<file path="src/rtl/cam_pattern_gen.sv">
// cam_pattern_gen: OV7670-style sensor emulator producing RGB565 test-pattern frames
// on an 8-bit parallel bus, high byte first.
module cam_pattern_gen #(
    parameter int H_ACTIVE  = 320,
    parameter int H_BLANK   = 144,
    parameter int V_ACTIVE  = 240,
    parameter int VS_LINES  = 3,
    parameter int VBP_LINES = 17,
    parameter int VFP_LINES = 10
) (
    input  logic        PCLK,
    input  logic        HRESETn,
    input  logic        enable,
    input  logic [1:0]  pattern_sel,
    input  logic [15:0] solid_rgb,
    output logic [7:0]  cam_data,
    output logic        cam_vsync,
    output logic        cam_href,
    output logic        frame_done,
    output logic [7:0]  frame_cnt
);
    localparam int LINE_LEN = 2*H_ACTIVE + H_BLANK;
    localparam int BAR_W    = H_ACTIVE/8;
    localparam logic [15:0] BARS [8] = '{16'hFFFF, 16'hFFE0, 16'h07FF, 16'h07E0,
                                         16'hF81F, 16'hF800, 16'h001F, 16'h0000};

    typedef enum logic [2:0] {IDLE, VSYNC, VBP, ACTIVE, VFP} state_t;

    state_t      r_state, w_state_nxt;
    logic [11:0] r_col, r_line, w_col_nxt, w_line_nxt, w_lines;
    logic [11:0] r_bpx, w_bpx_nxt;
    logic [2:0]  r_bar, w_bar_nxt;
    logic [1:0]  r_pat;
    logic [15:0] r_solid, w_pix;
    logic        w_eol, w_end, w_last_nxt, w_href_nxt;

    always_comb begin
        w_lines = (r_state == VSYNC)  ? 12'(VS_LINES)  :
                  (r_state == VBP)    ? 12'(VBP_LINES) :
                  (r_state == ACTIVE) ? 12'(V_ACTIVE)  : 12'(VFP_LINES);
        w_eol = r_col == 12'(LINE_LEN-1);
        w_end = w_eol && (r_line == w_lines - 12'd1);
        case (r_state)
            IDLE:    w_state_nxt = enable ? VSYNC : IDLE;
            VSYNC:   w_state_nxt = w_end ? VBP : VSYNC;
            VBP:     w_state_nxt = w_end ? ACTIVE : VBP;
            ACTIVE:  w_state_nxt = w_end ? VFP : ACTIVE;
            default: w_state_nxt = w_end ? (enable ? VSYNC : IDLE) : VFP;
        endcase
        // Counters restart on every state change, including VFP -> VSYNC.
        w_col_nxt  = (w_state_nxt == r_state && r_state != IDLE) ? (w_eol ? 12'd0 : r_col + 12'd1) : 12'd0;
        w_line_nxt = (w_state_nxt == r_state && r_state != IDLE) ? (w_eol ? r_line + 12'd1 : r_line) : 12'd0;
        w_last_nxt = (w_state_nxt == VFP) && (w_line_nxt == 12'(VFP_LINES-1)) && (w_col_nxt == 12'(LINE_LEN-1));
        w_href_nxt = (w_state_nxt == ACTIVE) && (w_col_nxt < 12'(2*H_ACTIVE));
        // Bar index advances on each new pixel once the current bar is full.
        w_bar_nxt = r_bar;
        w_bpx_nxt = r_bpx;
        if (w_col_nxt == 12'd0) begin
            w_bar_nxt = 3'd0;
            w_bpx_nxt = 12'd0;
        end else if (!w_col_nxt[0]) begin
            w_bar_nxt = (r_bpx == 12'(BAR_W-1)) ? r_bar + 3'd1 : r_bar;
            w_bpx_nxt = (r_bpx == 12'(BAR_W-1)) ? 12'd0 : r_bpx + 12'd1;
        end
        w_pix = (r_pat == 2'd0) ? BARS[w_bar_nxt] :
                (r_pat == 2'd1) ? {w_col_nxt[8:4], w_line_nxt[7:2], 5'd0} :
                (r_pat == 2'd2) ? r_solid :
                {16{w_col_nxt[4] ^ w_line_nxt[3] ^ frame_cnt[0]}};
    end

    // Outputs are registered from next-state values so they line up with the state.
    always_ff @(posedge PCLK or negedge HRESETn) begin
        if (!HRESETn) begin
            r_state    <= IDLE;
            r_col      <= 12'd0;
            r_line     <= 12'd0;
            r_bar      <= 3'd0;
            r_bpx      <= 12'd0;
            r_pat      <= 2'd0;
            r_solid    <= 16'd0;
            cam_data   <= 8'd0;
            cam_vsync  <= 1'b0;
            cam_href   <= 1'b0;
            frame_done <= 1'b0;
            frame_cnt  <= 8'd0;
        end else begin
            r_state    <= w_state_nxt;
            r_col      <= w_col_nxt;
            r_line     <= w_line_nxt;
            r_bar      <= w_bar_nxt;
            r_bpx      <= w_bpx_nxt;
            if (w_state_nxt == VSYNC && r_state != VSYNC) begin
                r_pat   <= pattern_sel;
                r_solid <= solid_rgb;
            end
            cam_vsync  <= w_state_nxt == VSYNC;
            cam_href   <= w_href_nxt;
            cam_data   <= w_href_nxt ? (w_col_nxt[0] ? w_pix[7:0] : w_pix[15:8]) : 8'd0;
            frame_done <= w_last_nxt;
            if (w_last_nxt)
                frame_cnt <= frame_cnt + 8'd1;
        end
    end
endmodule

</file>
<file path="config.mk">
export PLATFORM = asap7
export DESIGN_NAME = cam_pattern_gen
export DESIGN_NICKNAME = d
export VERILOG_FILES = /design/src/rtl/cam_pattern_gen.sv
export SDC_FILE = /design/constraint.sdc
export NUM_CORES = 1
export LEC_CHECK = 0
export ABC_AREA = 1
export BUFFER_PORTS_ARGS = -buffer_cell BUFx2_ASAP7_75t_R
export CORE_AREA = 2 2 17.2 17.4
export CORNER = BC
export CTS_CLUSTER_DIAMETER = 8
export CTS_CLUSTER_SIZE = 40
export DETAILED_ROUTE_END_ITERATION = 8
export DIE_AREA = 0 0 19.2 19.4
export PLACE_DENSITY_LB_ADDON = 0.12
export REMOVE_ABC_BUFFERS = 1
export SYNTH_ARGS = -nofsm -noshare
export SYNTH_HDL_FRONTEND = slang
export SYNTH_SLANG_ARGS = --single-unit
export TNS_END_PERCENT = 5
</file>
<file path="constraint.sdc">
# times in ps, capacitances in fF
create_clock -name PCLK -period 830 [get_ports PCLK]
set_input_delay 41.5 -clock PCLK [delete_from_list [all_inputs] [get_ports PCLK]]
set_output_delay 41.5 -clock PCLK [all_outputs]
set_load 2 [all_outputs]
</file>
## Word-level counts from Yosys, hierarchy flattened

Memories as Yosys holds them, arrays and structs flattened.
Index checks and enable logic that the tools add are counted.

| word-level totals | value |
|---|---|
| bits in registers | 79 |
| latch bits | 0 |
| RAM bits | 0 |
| ROM bits | 128 |
| input port bits | 21 |
| output and inout bits | 19 |
| word-level logic and storage cells | 76 |
| memories | 1 |

Memory list:

| memory | words | bits a word | read ports | clocked after memory_dff | write ports | RTL line | RTL |
|---|---|---|---|---|---|---|---|
| (name not given) | 8 | 16 | 1 | 0 | 0 | 65 | `w_pix = (r_pat == 2'd0) ? BARS[w_bar_nxt] :` |

| cells by class | value |
|---|---|
| add/sub/neg operators | 6 |
| multipliers | 0 |
| divide/modulo/power cells | 0 |
| magnitude comparators | 2 |
| equal/unequal tests | 16 |
| shifts and indexed selects | 0 |
| multiplexer cells | 26 |
| bitwise operators | 3 |
| reductions and logical operators | 10 |

Operators with widths:

| cell | number |
|---|---|
| 12-bit two-way mux | 7 |
| 16-bit two-way mux | 5 |
| 8-bit two-way mux | 5 |
| 12-bit by 1-bit adder with 12-bit output (second input constant) | 3 |
| 12-bit by 10-bit equality test with 1-bit output (second input constant) | 2 |
| 3-bit two-way mux | 5 |
| 12-bit equality test | 1 |
| 12-bit by 4-bit equality test with 1-bit output (second input constant) | 1 |
| 12-bit by 6-bit equality test with 1-bit output (second input constant) | 1 |
| 12-bit zero test | 1 |
| 12-bit by 10-bit less-than comparator with 1-bit output (second input constant) | 1 |
| 3-bit one-hot mux with 4 select lines | 1 |
| 3-bit by 2-bit equality test with 1-bit output (second input constant) | 3 |
| 8-bit by 1-bit subtractor with 9-bit output (second input constant) | 1 |
| 8-bit by 1-bit adder with 8-bit output (second input constant) | 1 |
| 3-bit by 1-bit equality test with 1-bit output (second input constant) | 2 |
| 1-bit logical AND | 6 |
| 4-bit greater-or-equal comparator (second input constant) | 1 |
| 3-bit inverter with 4-bit output | 1 |
| 3-bit by 1-bit adder with 3-bit output (second input constant) | 1 |
| 3-bit equality test | 1 |
| 3-bit equality test (second input constant) | 1 |
| 3-bit zero test | 1 |
| 3-bit by 1-bit inequality test with 1-bit output (second input constant) | 1 |
| 8 further kinds | 10 |

## Logic depth before layout (Yosys ltp)

Gate-level depths: netlist of run 1.

| logic depth | value |
|---|---|
| word-level depth | 21 |
| mapped depth | 22 |
| depth with buffers taken out | 20 |

## Least setup slack after synthesis of run 1

OpenSTA, ideal clock, no wires.

| timing | value |
|---|---|
| kind | register to register |
| start | register r_state[2] |
| end | register cam_data[2] |
| library setup time | 15.1 ps |
| arrival | 364.3 ps |
| data required time | 814.9 ps |
| setup slack | 450.5 ps |
| stages on the path, launching flop included | 23 |
| path buffers | 3 |
| period minus slack after synthesis | 379.5 ps |
| cell sequence | DFFASRHQNx1 > BUFx12f > INVx5 > NOR3x2 > NAND2x1 > NAND2x1 > NOR3x1 > NAND3x2 > NAND2x2 > INVx2 > NOR2x2 > NAND2x2 > NAND2x2 > INVx3 > NOR2x1 > NAND2x1 > XNOR2x2 > AND2x2 > BUFx4f > BUFx6f > OAI21x1 > AOI211x1 > NOR2x1 |

| between the ends | value |
|---|---|
| word-level cells in the longest chain between the ends | 21 |
| elaborated cells on any way between the ends | 37 |
| classes of those cells | add/sub: 1; order compare: 1; eq/ne: 6; mux: 19; bitwise: 3; reduce/logical: 6; memory: 1 |

RTL lines:

| item | RTL line | RTL |
|---|---|---|
| from (decl) | 29 | `state_t r_state, w_state_nxt;` |
| from (signal assigned) | 87 | `r_state <= w_state_nxt;` |
| 3-bit by 2-bit equality test with 1-bit output | 40, 43 |  |
| 8-bit two-way mux | 40 | `(r_state == ACTIVE) ? 12'(V_ACTIVE) : 12'(VFP_LINES);` |
| 8-bit two-way mux | 39 | `(r_state == VBP) ? 12'(VBP_LINES) :` |
| 8-bit two-way mux | 38 | `w_lines = (r_state == VSYNC) ? 12'(VS_LINES) :` |
| 8-bit by 1-bit subtractor with 9-bit output | 42 | `w_end = w_eol && (r_line == w_lines - 12'd1);` |
| 12-bit equality test | 42 |  |
| 1-bit logical AND | 42 |  |
| 3-bit two-way mux, or another cell as far along | 48 | `default: w_state_nxt = w_end ? (enable ? VSYNC : IDLE) : VFP;` |
| [... 1 more ...] | - |  |
| via w_state_nxt[0] | 29 |  |
| [... 3 more ...] | - |  |
| 12-bit zero test or 3-bit two-way mux (tied branches) | 58, 61 |  |
| 3-bit two-way mux | 58 | `if (w_col_nxt == 12'd0) begin` |
| 3-bit inverter with 4-bit output (not written as such) | 65 |  |
| memory 8 x 16 bit | - |  |
| 16-bit two-way mux (not written as such) (2 in series) | 65 |  |
| 16-bit two-way mux | 65 |  |
| 8-bit two-way mux | 98 | `cam_data <= w_href_nxt ? (w_col_nxt[0] ? w_pix[7:0] : w_pix[15:8]) : 8'd0;` |
| 8-bit two-way mux * | 98 |  |
| to (signal assigned) | 98 |  |
| to (decl) | 16 | `output logic [7:0] cam_data,` |

The timed path passes the listed nets; every way through them passes the cells marked *. The select of a mux whose other input is x is not followed.
A chain may end at the register's enable or synchronous reset.

## Final worst setup path of run 1

| timing | value |
|---|---|
| start | register r_state[0] |
| end | register cam_data[2] |

Same word-level chain as after synthesis.

==> results.env, run 1 <==
DATA_ARRIVAL_TIME_AT_THE_WORST_SLACK_ENDPOINT_PS=537
CTS_NUM_SINKS=79
WIRELENGTH_M2_MICRONS=681
SLEW_VIOLATIONS=0
P_CLK_SHARE_PCT=42.4
INSERTION_DELAY_PS=51
MAIN_FLOP_TYPE_AFTER_SYNTHESIS='DFFASRHQNx1'
FIN_SKEW_PS=4.54
SYNTH_ADDER_AREA_SHARE_PCT=0
POSTSYNTHAREAPERCELL_SQ_UM=0.137
DRT-VIAS-PER-INSTANCE=6.25
POST_DRT_WL_PER_CELL_MICRONS=1.95
CTS-BUFFERS-INSERTED=9
SYNTH-SEQ-AREA-SHARE_PCT=37.7
INITIAL_UTILIZATION_PCT=34.8
FINALWORSTSETUPSLACK_PS=338
P_SW_mW=0.0713
FINAL_LAYOUT_SIZE_SUFFIX_GT1_SHARE_PCT=23.4
POWER.IR.VDD_WORST_uV=1090
NUM_IO_PINS=40
LIBRARY_CELL_WITH_THE_HIGHEST_INSTANCE_COUNT_AFTER_SYNTHESIS='INVx1'
SLEW_HEADROOM_PCT=48.3
SETUP.WORST_PATH.START_CLASS='flip-flop'
REG2REG_SETUP_SLACK_PS=338
FLOORPLAN.CORE_AREA_SQ_UM=229
VIA_COUNT_OF_THE_FIRST_GLOBAL_ROUTING_PASS=4831
ROUTED-VIA-COUNT=5138
MAX_CAP_VIOLATIONS=0
CTS_MAX_LEVEL=3
LAYOUT.FILLER_CELLS=1187
PORTBUFFERS=39
SYNTH_XOR_XNOR_AREA_SHARE_PCT=5.25
CLOCK_TREE.ROOT_CELL='BUFx4'
GRTUSAGETOTAL_PCT=5.30
WORST_PATH_MAXIMUM_FANOUT=16
CRITPATHKIND='reg2reg'
YS_TOP_CELLS_BY_COUNT='INVx1, DFFASRHQNx1, NOR2x1'
SYNTH-SEQ-CELLS=79
N_ANTENNA_CELL=0
TIMING.CRITICAL_PATH.REQUIRED_PS=875
GRT_PASS1_WL_MICRONS=2540
NETLIST_AREA_SQ_UM=79.5
FINALWEIGHTEDCONGESTION=0.549
DETAILEDROUTE.FIRSTPASSITERATIONCOUNT=2
CLOCK_PATH_BUFFERS=2
COUNT_OF_UNRESOLVED_DRC_VIOLATIONS_AFTER_ROUTING=0
POWER.INTERNAL_mW=0.148
MAX_SLEW.WORST_PIN.SLEW_PS=165
DIE_AREA_SQ_UM=372
CORE.ROWCOUNT=56
DIE_HEIGHT_MICRONS=19.4
MAX_FREQ_MHz=2030
NNETSFINAL=726
SYNTH_SIMPLE_GATE_AREA_SHARE_PCT=30.8
MAXIMUM_NUMBER_OF_PINS_ON_ONE_NET_BEFORE_GLOBAL_ROUTE_REPAIR=60
POST-ROUTE-PERIOD-UTIL_PCT=59.3
POWERDENSITY_nW_PER_UM2=2450
CTS_TREE='built'
DOMINANT_COMBINATIONAL_CELL_FAMILY_BY_AREA_AFTER_SYNTHESIS='simple AND/OR/NAND/NOR gates'
STATIC_LEAKAGE_nW=48.8
SETUP_REPAIR_AFTER_GLOBAL_ROUTING_MISSED_ITS_MARGIN='false'
POSTROUTEANTENNANETS=0
SYNTHCELLS=578
FLOW.AREA_GROWTH_FROM_SYNTHESIS_PCT=12.9
WORST_HOLD_PATH_TYPE='in2reg'
CRITICAL_PATH_END_TYPE='flip-flop'
HPWLAFTERDP_MICRONS=1210
SEQUENTIALPOWERSHARE_PCT=48.2
M4ROUTEDLENGTH_MICRONS=99
DPL_WORST_SLACK_PS=344
POWER.COMBINATIONAL.FRACTION_PCT=9.5
OUTCOME='finished clean'
FINALSETUPVIOLCOUNT=0
FINALCRITICALPERIOD_PS=492
MULTIINPUTGATEAREA_SQ_UM=42.6
SEQ_AREA_SQ_UM=29.9
WORST_SETUP_HOLD_PATH_CLK_SLEW_PS=20
SYNTHDOMINANTCELLAREASHARE_PCT=37.7
YS_ASYNC_SR_FRACTION_PCT=100
SYNTH_COMPOUND_GATE_AREA_SHARE_PCT=17.5
YS_TOP_CELLS_BY_AREA='DFFASRHQNx1, NOR2x1, OAI21x1, INVx1, XOR2x2'
GLOBALROUTEOVERFLOWTOTAL=0
WIDTH_OF_THE_DIE_MICRONS=19.2
YS.WARNINGS.COUNT=1
HOLD_VIOLATIONS=0
M3WIRELENGTH_MICRONS=786
YS_TYPES=40
WORSTREGTOREGCELLS=17
DETAIL_ROUTE.WIRELENGTH_MICRONS=1600
POST_CTS_SETUP_BUFFER_COUNT=0
P_SW_SHARE_PCT=32.5
SYNTHDOMINANTAREACELLTYPE='DFFASRHQNx1'
MIN_DELAY_PATH_DEPTH=2
TOTAL_NEGATIVE_SETUP_SLACK_PS=0
DRTITER0DRC=125
cell type report:
| type | count | area share [%] |
|---|---|---|
| inverters | 100 | 5.06 |
| well taps | 112 | 3.64 |
| clock inverters | 6 | 0.585 |
| multi-input cells | 378 | 47.5 |
| repair buffers | 58 | 4.75 |
| flip-flops and latches | 79 | 33.4 |
| tie cells | 79 | 3.85 |
| clock buffers | 10 | 1.22 |
kinds of logic after synthesis:
group / after synthesis
xor gates and xnor gates: 26
buffers and inverters: 120
AOI/OAI and AO/OA: 121
and+or+nand+nor: 231
other: 1
DFF: 79
final timing paths:
path                                     from          end
worst min-delay path            solid_rgb[10]  r_solid[10]
max in group asynchronous             HRESETn    r_col[11]
min in group asynchronous             HRESETn    cam_vsync
worst max register to register     r_state[0]  cam_data[2]
worst max-delay path               r_state[0]  cam_data[2]
worst min register to register       r_bpx[7]     r_bpx[7]
registers in the layout, indices dropped and copies added, names as in the netlist:
signal      count
r_solid        16
r_bpx          12
r_col          12
r_line         12
cam_data        8
frame_cnt       8
r_bar           3
r_state         3
r_pat           2
cam_href        1
cam_vsync       1
frame_done      1
timing repair:
action	CTS	global route
hold endpoints to repair	7	11
hold buffers	6	11
setup endpoints to repair	0	0
resized for setup	0	0
power groups by stage:
stage,combinational [mW],sequential (mW),clock (mW)
floorplan,0.0130,0.109,0
global placement,0.0190,0.109,0
detailed placement,0.0191,0.109,0
CTS,0.0197,0.106,0.0962
global route,0.0222,0.106,0.100
finish,0.0207,0.106,0.0929
placed cells by master (no fill, tap or decap), types with 3 or more instances in the layout:
master        n
AND4x1        9
AO21x1       38
AO21x2        4
NAND3x2       3
OAI21x1      36
AND3x1       28
TIEHIx1      79
AND2x2       14
INVx2         3
AOI21x1      12
OAI22x1       5
NAND2x2      16
NOR2x1       77
OR4x1         3
BUFx4         9
NOR3x1        4
NAND3x1      15
BUFx2        56
DFFASRHQNx1  79
AOI211x1      9
INVx3         4
XOR2x2       23
INVx5         3
AND5x1        4
XNOR2x2       3
NAND2x1      41
INVx1        94
AOI22x1       6
NOR2x2       10
OA22x2        6
metal layers:
layer  global-route usage [%]  vias to the layer above  part of all wire (%)
M3                       10.6                      171                    49
M2                       12.3                     2902                    43
M1                          -                     2034                     -
M7                          0                        -                     0
M5                       1.08                        0                   2.1
M6                          0                        0                     0
M4                       1.76                       31                   6.2
stage by stage:
stage | std cells | utilization, % | total power [mW] | hold WS [ps] | instance area [sq um]
floorplan | 636 | - | 0.122 | 24.6 | 80.5
global route | 822 | 39.2 | 0.228 | 0.0679 | 89.7
detailed placement | 789 | 38.0 | 0.128 | 46.3 | 86.8
CTS | 811 | 38.9 | 0.222 | 0.345 | 88.9
global placement | 789 | 38.0 | 0.128 | 46.0 | 86.8
finish | 822 | 39.2 | 0.219 | 2.99 | 89.7
worst max-delay path, stage by stage (launching register included):
cell and delay [ps]:
DFFASRHQNx1 85, NOR3x2 41, OAI21x1 23, NOR3x1 22, NAND3x2 27, NAND2x2 15, INVx2 10, NOR2x2 9
NAND2x2 14, NAND2x2 15, INVx3 12, NOR2x1 37, NAND2x1 29, XNOR2x2 31, OAI21x1 57, OAI22x1 24
OAI21x1 15, NOR2x1 11
Power figures use the tool's default switching activity.
==> run 2, diff against run 1 <==
clock period = 486 ps   (was 830 ps; I/O delays follow)
==> run 2 against run 1 <==
Die area is the same. Worst setup slack worse by 310 ps. Non-clock buffer count increased by 28. Cell count increased by 3.0%. Critical path depth rose by 1. Largest cell class unchanged. Largest power group unchanged.
==> results.env, run 2 (synthesized netlist as in run 1, its figures left out) <==
OUTCOME='finished clean'
AREA_POST_PLACEMENT_SQ_UM=87.4  # +0.71%
NNETSFINAL=754  # +3.9%
SETUP.WORST_PATH.START_CLASS='flip-flop'
POWERDENSITY_nW_PER_UM2=3880  # +59%
POST_CTS_RESIZED=0  # unchanged
POST_DRT_WL_PER_CELL_MICRONS=1.90  # -2.6%
MAX_FREQ_MHz=2180  # +7.2%
LARGEST_REGISTER_FF_COUNT=16  # unchanged
FINALSETUPVIOLCOUNT=0  # unchanged
MOSTFREQUENTLAYOUTCELL='INVx1'
FINAL_LAYOUT_SIZE_SUFFIX_GT1_SHARE_PCT=26.0  # +2.6 points
DIE_HEIGHT_MICRONS=19.4  # unchanged
FINALWEIGHTEDCONGESTION=0.550  # +0.24%
CLOCK_TREE.ROOT_CELL='BUFx4'
SETUP_REPAIR_AFTER_GLOBAL_ROUTING_MISSED_ITS_MARGIN='false'
PATH_BUF_INV=2  # unchanged
SEQUENTIALPOWERSHARE_PCT=51.0  # +2.8 points
CRITICAL_PATH_END_TYPE='flip-flop'
INITIAL_UTILIZATION_PCT=34.8  # unchanged
POSTROUTEANTENNANETS=0  # unchanged
POWER.IR.VDD_WORST_uV=1210  # +10%
CTS-BUFFERS-INSERTED=9  # unchanged
DETAILEDROUTE.FIRSTPASSITERATIONCOUNT=5  # +3
CRITICAL_PATH.SLOWEST_CELL='DFFASRHQNx1'
STATIC_LEAKAGE_nW=50.3  # +3.0%
CRIT_PATH_MAX_INCR_DELAY_PS=78  # -7 ps
FLOW.AREA_GROWTH_FROM_SYNTHESIS_PCT=15.1
MAXIMUM_NUMBER_OF_PINS_ON_ONE_NET_BEFORE_GLOBAL_ROUTE_REPAIR=61  # +1.7%
PATH_COMMON_CELL='NAND2x2'
WORST_HOLD_PATH_TYPE='in2reg'
REG2REG_SETUP_SLACK_PS=27  # -311 ps
WORST_PATH_MAXIMUM_FANOUT=19  # +3
POWER.INTERNAL_mW=0.243  # +64%
POWER.COMBINATIONAL.FRACTION_PCT=11.0  # +1.5 points
LAYOUT.CORE_UTILIZATION_PCT=40.0  # +0.77 points
REPORT.POWER.TOTAL_mW=0.355  # +62%
PORTBUFFERS=39  # unchanged
MAX_CAP_VIOLATIONS=0  # unchanged
HOLD_VIOLATIONS=0  # unchanged
P_SW_SHARE_PCT=31.5  # -1.1 points
MAX_SLEW.WORST_PIN.SLEW_PS=187  # +21.5 ps
COUNT_OF_UNRESOLVED_DRC_VIOLATIONS_AFTER_ROUTING=0  # unchanged
ROUTED-VIA-COUNT=5315  # +3.4%
DESIGN_AREA_SQ_UM=91.4  # +2.0%
HPWLAFTERDP_MICRONS=1250  # +3.3%
WORST_PATH_CELL_CHAIN='NAND2x2, NOR2x1, NAND2x1, NAND2x1, NOR3x1, NAND3x2, INVx2, NAND2x1, NAND2x2, NOR2x1, AOI21x1, NAND2x2, AOI21x1, NOR2x2, INVx1, NOR3x2, AO21x2, NAND2x2'
TIMING.CRITICAL_PATH.REQUIRED_PS=520  # -354 ps
DIE_AREA_SQ_UM=372  # unchanged
LARGEST_REGISTER='r_solid'
CTS_NUM_SINKS=79  # unchanged
CTS_TREE='built'
CLOCK_PATH_BUFFERS=2  # unchanged
FINALCRITICALPERIOD_PS=459  # -33.1 ps
GRTUSAGETOTAL_PCT=5.35  # +0.054 points
DRT-VIAS-PER-INSTANCE=6.28  # +0.39%
CTS_MAX_LEVEL=3  # unchanged
WIDTH_OF_THE_DIE_MICRONS=19.2  # unchanged
SLEW_HEADROOM_PCT=41.6  # -6.7 points
WORST_SETUP_HOLD_PATH_CLK_SLEW_PS=19  # about the same
TOTAL_NEGATIVE_SETUP_SLACK_PS=0  # unchanged
LAYOUT_COMMON_CELLS='INVx1, DFFASRHQNx1, TIEHIx1'
FINALWORSTSETUPSLACK_PS=26.9  # -311 ps
CORE.ROWCOUNT=56  # unchanged
P_SW_mW=0.112  # +57%
NUM_IO_PINS=40  # unchanged
CRITPATHKIND='reg2reg'
FIN_SKEW_PS=3.77  # -0.763 ps
FLOORPLAN.CORE_AREA_SQ_UM=229  # unchanged
VIA_COUNT_OF_THE_FIRST_GLOBAL_ROUTING_PASS=4910  # +1.6%
SLEW_VIOLATIONS=0  # unchanged
DATA_ARRIVAL_TIME_AT_THE_WORST_SLACK_ENDPOINT_PS=493  # -43 ps
WORST_PATH_DOMINANT_CELL_FAMILY='simple AND/OR/NAND/NOR gates'
GRT_PASS1_WL_MICRONS=2610  # +2.6%
N_ANTENNA_CELL=0  # unchanged
P_CLK_SHARE_PCT=38.0  # -4.4 points
INSERTION_DELAY_PS=49  # -2 ps
POST-ROUTE-PERIOD-UTIL_PCT=94.5  # +35 points
GLOBALROUTEOVERFLOWTOTAL=0  # unchanged
DRTITER0DRC=98  # -22%
DPL_WORST_SLACK_PS=34.6  # -309 ps
DETAIL_ROUTE.WIRELENGTH_MICRONS=1610  # +0.37%
run 2: cell count changes in the layout (fill, tap and decap cells not counted), sizes merged:
cell and change:
BUF +27, INV -2
run 2: worst reg2reg max path, stage by stage, from the launching register on:
cell and delay (ps):
DFFASRHQNx1 78, NAND2x2 28, NOR2x1 17, NAND2x1 15, NAND2x1 11, NOR3x1 18, NAND3x2 20, INVx2 12
NAND2x1 10, NAND2x2 12, NOR2x1 9, AOI21x1 22, NAND2x2 40, AOI21x1 33, NOR2x2 17, INVx1 22
NOR3x2 34, AO21x2 39, NAND2x2 7
run 2: worst paths after layout:
path,start,depth (start not counted),endpoint
min in group asynchronous,HRESETn,3,cam_vsync
max in group asynchronous,HRESETn,3,r_col[11]
worst max-delay path,r_state[2],18,frame_cnt[5]
worst min register to register,r_bpx[7],1,r_bpx[7]
worst max register to register,r_state[2],18,frame_cnt[5]
worst min-delay path,enable,4,cam_vsync
run 2: cell type report:
type                            count  area, sq um
Fill cell                        1167          137
Multi-Input combinational cell    378         42.6
Sequential cell                    79         29.9
Timing Repair Buffer               86         6.40
Inverter                          100         4.53
Tie cell                           79         3.46
Tap cell                          112         3.27
Clock buffer                        9        0.919
Clock inverter                      4        0.306
run 2: timing repair:
| item | in CTS | in global routing |
|---|---|---|
| endpoints found under the hold margin | 37 | 0 |
| setup buffers | 0 | 0 |
| hold buffers | 38 | 0 |
run 2: stage by stage:
step	hold slack (ps)	cells
3_3_place_gp	34.6	796
5_1_grt	0.948	847
4_1_cts	1.04	847
3_5_place_dp	34.6	796
6_report	3.27	847
2_1_floorplan	7.40	636
run 2: per-layer routing:
metal  wire, microns  GRT usage [%]  share of wire, %
M2               695           12.7                43
M3               784           10.6                49
M4                96           1.60               6.0
M5                30           1.08               1.9
M6                 0              0                 0
M7                 0              0                 0
run 2: power groups by stage:
stage	logic [mW]	registers (mW)	clock network [mW]
2_1_floorplan	0.0221	0.185	0
3_3_place_gp	0.0324	0.186	0
3_5_place_dp	0.0325	0.186	0
4_1_cts	0.0392	0.181	0.139
5_1_grt	0.0417	0.181	0.146
6_report	0.0391	0.181	0.135
==> run 3, diff against run 2 <==
ABC_AREA = default   (was 1)
CORE_AREA = 2 2 16.1 16.3   (was 2 2 17.2 17.4)
DIE_AREA = 0 0 18.1 18.3   (was 0 0 19.2 19.4)
==> run 3 against run 2 <==
Critical endpoint unchanged. Combinational power is 47% lower. Routed wire length is 7.8% lower. Critical path type unchanged. Highest routed layer unchanged. Cell area is 13% lower.
==> results.env, run 3 <==
DETAIL_ROUTE.WIRELENGTH_MICRONS=1480  # -7.8%
WORST_SETUP_HOLD_PATH_CLK_SLEW_PS=19  # about the same
YS_ASYNC_SR_FRACTION_PCT=100  # unchanged
POST-ROUTE-PERIOD-UTIL_PCT=87.5  # -7.0 points
MAX_FREQ_MHz=2350  # +8.0%
CTS_NUM_SINKS=79  # unchanged
POSTSYNTHAREAPERCELL_SQ_UM=0.144  # +4.7%
FIN_SKEW_PS=3.46  # -0.316 ps
FINAL_LAYOUT_SIZE_SUFFIX_GT1_SHARE_PCT=32.3  # +6.3 points
DIE_AREA_SQ_UM=331  # -11%
SYNTHCELLS=472  # -18%
SLEW_HEADROOM_PCT=58.3  # +17 points
GRTUSAGETOTAL_PCT=5.47  # +0.13 points
NUM_IO_PINS=40  # unchanged
POSTROUTEANTENNANETS=0  # unchanged
N_ANTENNA_CELL=0  # unchanged
FLOORPLAN.CORE_AREA_SQ_UM=197  # -14%
ROUTED-VIA-COUNT=4937  # -7.1%
HOLD_VIOLATIONS=0  # unchanged
CTS_TREE='built'
DPL.CELL_COUNT=676  # -15%
POWER.IR.VDD_WORST_uV=1160  # -4.0%
YS.WARNINGS.COUNT=1  # unchanged
TIMING.CRITICAL_PATH.REQUIRED_PS=521  # about the same
VIA_COUNT_OF_THE_FIRST_GLOBAL_ROUTING_PASS=4468  # -9.0%
SEQ_AREA_SQ_UM=29.9  # unchanged
CLOCK_PATH_BUFFERS=2  # unchanged
POST_DRT_WL_PER_CELL_MICRONS=2.04  # +7.6%
CRITICAL_PATH_END_TYPE='flip-flop'
DETAILEDROUTE.FIRSTPASSITERATIONCOUNT=4  # -1
CORE.ROWCOUNT=52  # -7.1%
SETUP_REPAIR_AFTER_GLOBAL_ROUTING_MISSED_ITS_MARGIN='false'
MAIN_FLOP_TYPE_AFTER_SYNTHESIS='DFFASRHQNx1'
POWERDENSITY_nW_PER_UM2=3950  # +1.9%
POST_LAYOUT_NONFILLER_INSTANCES=726  # -14%
LARGEST_REGISTER_FF_COUNT=16  # unchanged
WIDTH_OF_THE_DIE_MICRONS=18.1  # -5.7%
SYNTH_SIMPLE_GATE_AREA_SHARE_PCT=27.4  # -3.4 points
SYNTH_XOR_XNOR_AREA_SHARE_PCT=6.66  # +1.4 points
DESIGN_AREA_SQ_UM=79.8  # -13%
NETLIST_AREA_SQ_UM=67.9  # -15%
POST_CTS_RESIZED=0  # unchanged
MULTIINPUTGATEAREA_SQ_UM=33.7  # -21%
WORST_HOLD_PATH_TYPE='in2async'
OUTCOME='finished clean'
SYNTHDOMINANTAREACELLTYPE='DFFASRHQNx1'
REPORT.POWER.TOTAL_mW=0.316  # -11%
INSERTION_DELAY_PS=48  # about the same
FINALWEIGHTEDCONGESTION=0.577  # +4.9%
GRT_PASS1_WL_MICRONS=2350  # -9.9%
YS_TYPES=40  # unchanged
SYNTHDOMINANTCELLAREASHARE_PCT=44.1  # +6.4 points
LAYOUT.FILLER_CELLS=1007  # -14%
PORTBUFFERS=39  # unchanged
WORST_PATH_MAXIMUM_FANOUT=9  # -10
CRITPATHKIND='reg2reg'
SYNTH_ADDER_AREA_SHARE_PCT=0  # unchanged
MAX_CAP_VIOLATIONS=0  # unchanged
SYNTH_COMPOUND_GATE_AREA_SHARE_PCT=15.5  # -2.1 points
FINALCRITICALPERIOD_PS=425  # -34.0 ps
GLOBALROUTEOVERFLOWTOTAL=0  # unchanged
YS_TOP_CELLS_BY_AREA='DFFASRHQNx1, OR3x1, XNOR2x2, OA21x2, AND3x1'
TOTAL_NEGATIVE_SETUP_SLACK_PS=0  # unchanged
MAXIMUM_NUMBER_OF_PINS_ON_ONE_NET_BEFORE_GLOBAL_ROUTE_REPAIR=44  # -28%
FLOW.AREA_GROWTH_FROM_SYNTHESIS_PCT=17.5
HPWLAFTERDP_MICRONS=1100  # -13%
INITIAL_UTILIZATION_PCT=34.5  # -0.30 points
CTS-BUFFERS-INSERTED=9  # unchanged
DRT-VIAS-PER-INSTANCE=6.80  # +8.4%
SLEW_VIOLATIONS=0  # unchanged
FINALSETUPVIOLCOUNT=0  # unchanged
LAYOUT_COMMON_CELLS='DFFASRHQNx1, TIEHIx1, BUFx2'
COUNT_OF_UNRESOLVED_DRC_VIOLATIONS_AFTER_ROUTING=0  # unchanged
DOMINANT_COMBINATIONAL_CELL_FAMILY_BY_AREA_AFTER_SYNTHESIS='simple AND/OR/NAND/NOR gates'
AREA_POST_PLACEMENT_SQ_UM=75.8  # -13%
DRTITER0DRC=146  # +49%
SYNTH-SEQ-AREA-SHARE_PCT=44.1  # +6.4 points
MAX_SLEW.WORST_PIN.SLEW_PS=133  # -53.6 ps
LIBRARY_CELL_WITH_THE_HIGHEST_INSTANCE_COUNT_AFTER_SYNTHESIS='DFFASRHQNx1'
CTS_MAX_LEVEL=3  # unchanged
LARGEST_REGISTER='r_solid'
DATA_ARRIVAL_TIME_AT_THE_WORST_SLACK_ENDPOINT_PS=460  # -33 ps
DIE_HEIGHT_MICRONS=18.3  # -5.7%
NNETSFINAL=640  # -15%
SYNTH-SEQ-CELLS=79  # unchanged
SETUP.WORST_PATH.START_CLASS='flip-flop'
CLOCK_TREE.ROOT_CELL='BUFx4'
YS_TOP_CELLS_BY_COUNT='DFFASRHQNx1, INVx1, OR3x1'
STATIC_LEAKAGE_nW=44.0  # -12%
==> run 3: changes by cell type in the layout (fill, tap and decap cells not counted), sizes merged, moves of 7 or more <==
cell,before,now
NOR2,87,22
OAI21,36,16
XNOR2,3,21
NAND3,18,3
AO32,1,9
OR4,3,17
XOR2,23,7
NAND2,57,32
OR3,2,45
OA211,2,9
AO21,42,15
INV,104,56
OA21,2,29
==> run 3: repair_timing <==
item / 4_1_cts / 5_1_grt
hold buffers: 36 / 0
endpoints found under the hold margin: 35 / 0
setup buffers: 0 / 0
endpoints found under the setup margin: 0 / 0
==> run 3: final cells by class <==
cell class	instances	share of cell area [%]
tie	79	4.33
multi-input combinational	317	42.2
inverter	53	2.98
timing repair buffer	80	7.40
clock buffer	11	1.46
clock inverter	3	0.311
tap	104	3.80
sequential	79	37.5
==> run 3: layer usage <==
metal	part of all wire, %	vias to the layer above	global-route usage [%]	wire length [microns]
M7	0	-	0	0
M6	0	0	0	0
M5	2.2	0	1.56	33
M4	6.7	39	1.48	100
M3	48	235	10.3	709
M2	43	2805	13.5	639
M1	-	1858	-	-
==> run 3: worst paths after layout <==
kind / start / endpoint / slack, ps / cells after the start
max: r_col[1] / frame_cnt[5] / 61 / 11
min: HRESETn / r_solid[0] / 3 / 2
max reg2reg: r_col[1] / frame_cnt[5] / 61 / 11
min reg2reg: frame_cnt[5] / frame_cnt[5] / 47 / 2
max in group asynchronous: HRESETn / r_col[3] / 382 / 3
min in group PCLK: solid_rgb[7] / r_solid[7] / 3 / 3
==> run 3: kinds of logic (layout without fill, tap and decap cells) <==
logic type / after synthesis / in the layout
AOI/OAI and AO/OA: 93 / 93
other: 1 / 79
and+or+nand+nor: 196 / 196
DFF: 79 / 79
buffers and inverters: 75 / 147
xor gates and xnor gates: 28 / 28
==> run 3: per-stage QoR <==
stage | utilization (%) | hold WS, ps | setup slack [ps]
after global placement | 38.4 | 40.7 | 69.2
after detailed placement | 38.4 | 40.8 | 63.1
after floorplan | - | 7.40 | 49.2
after global routing | 40.5 | 0.479 | 51.2
final | 40.5 | 3.06 | 60.9
after CTS | 40.5 | 1.06 | 60.9
==> run 3: critical path, stage by stage (launching register included) <==
cell and delay (ps):
DFFASRHQNx1 56, OR4x1 49, OR4x1 35, OR5x2 44, OR5x1 40, OR2x2 23
OA21x2 17, OR5x1 32, OR4x2 39, OR3x2 32, OR4x1 32, XNOR2x1 10
==> run 3: power breakdown <==
part / internal [mW] / switching [mW]
Clock: 0.0599 / 0.0849
Combinational: 0.00777 / 0.0131
Sequential: 0.150 / 0
Total: 0.217 / 0.0980
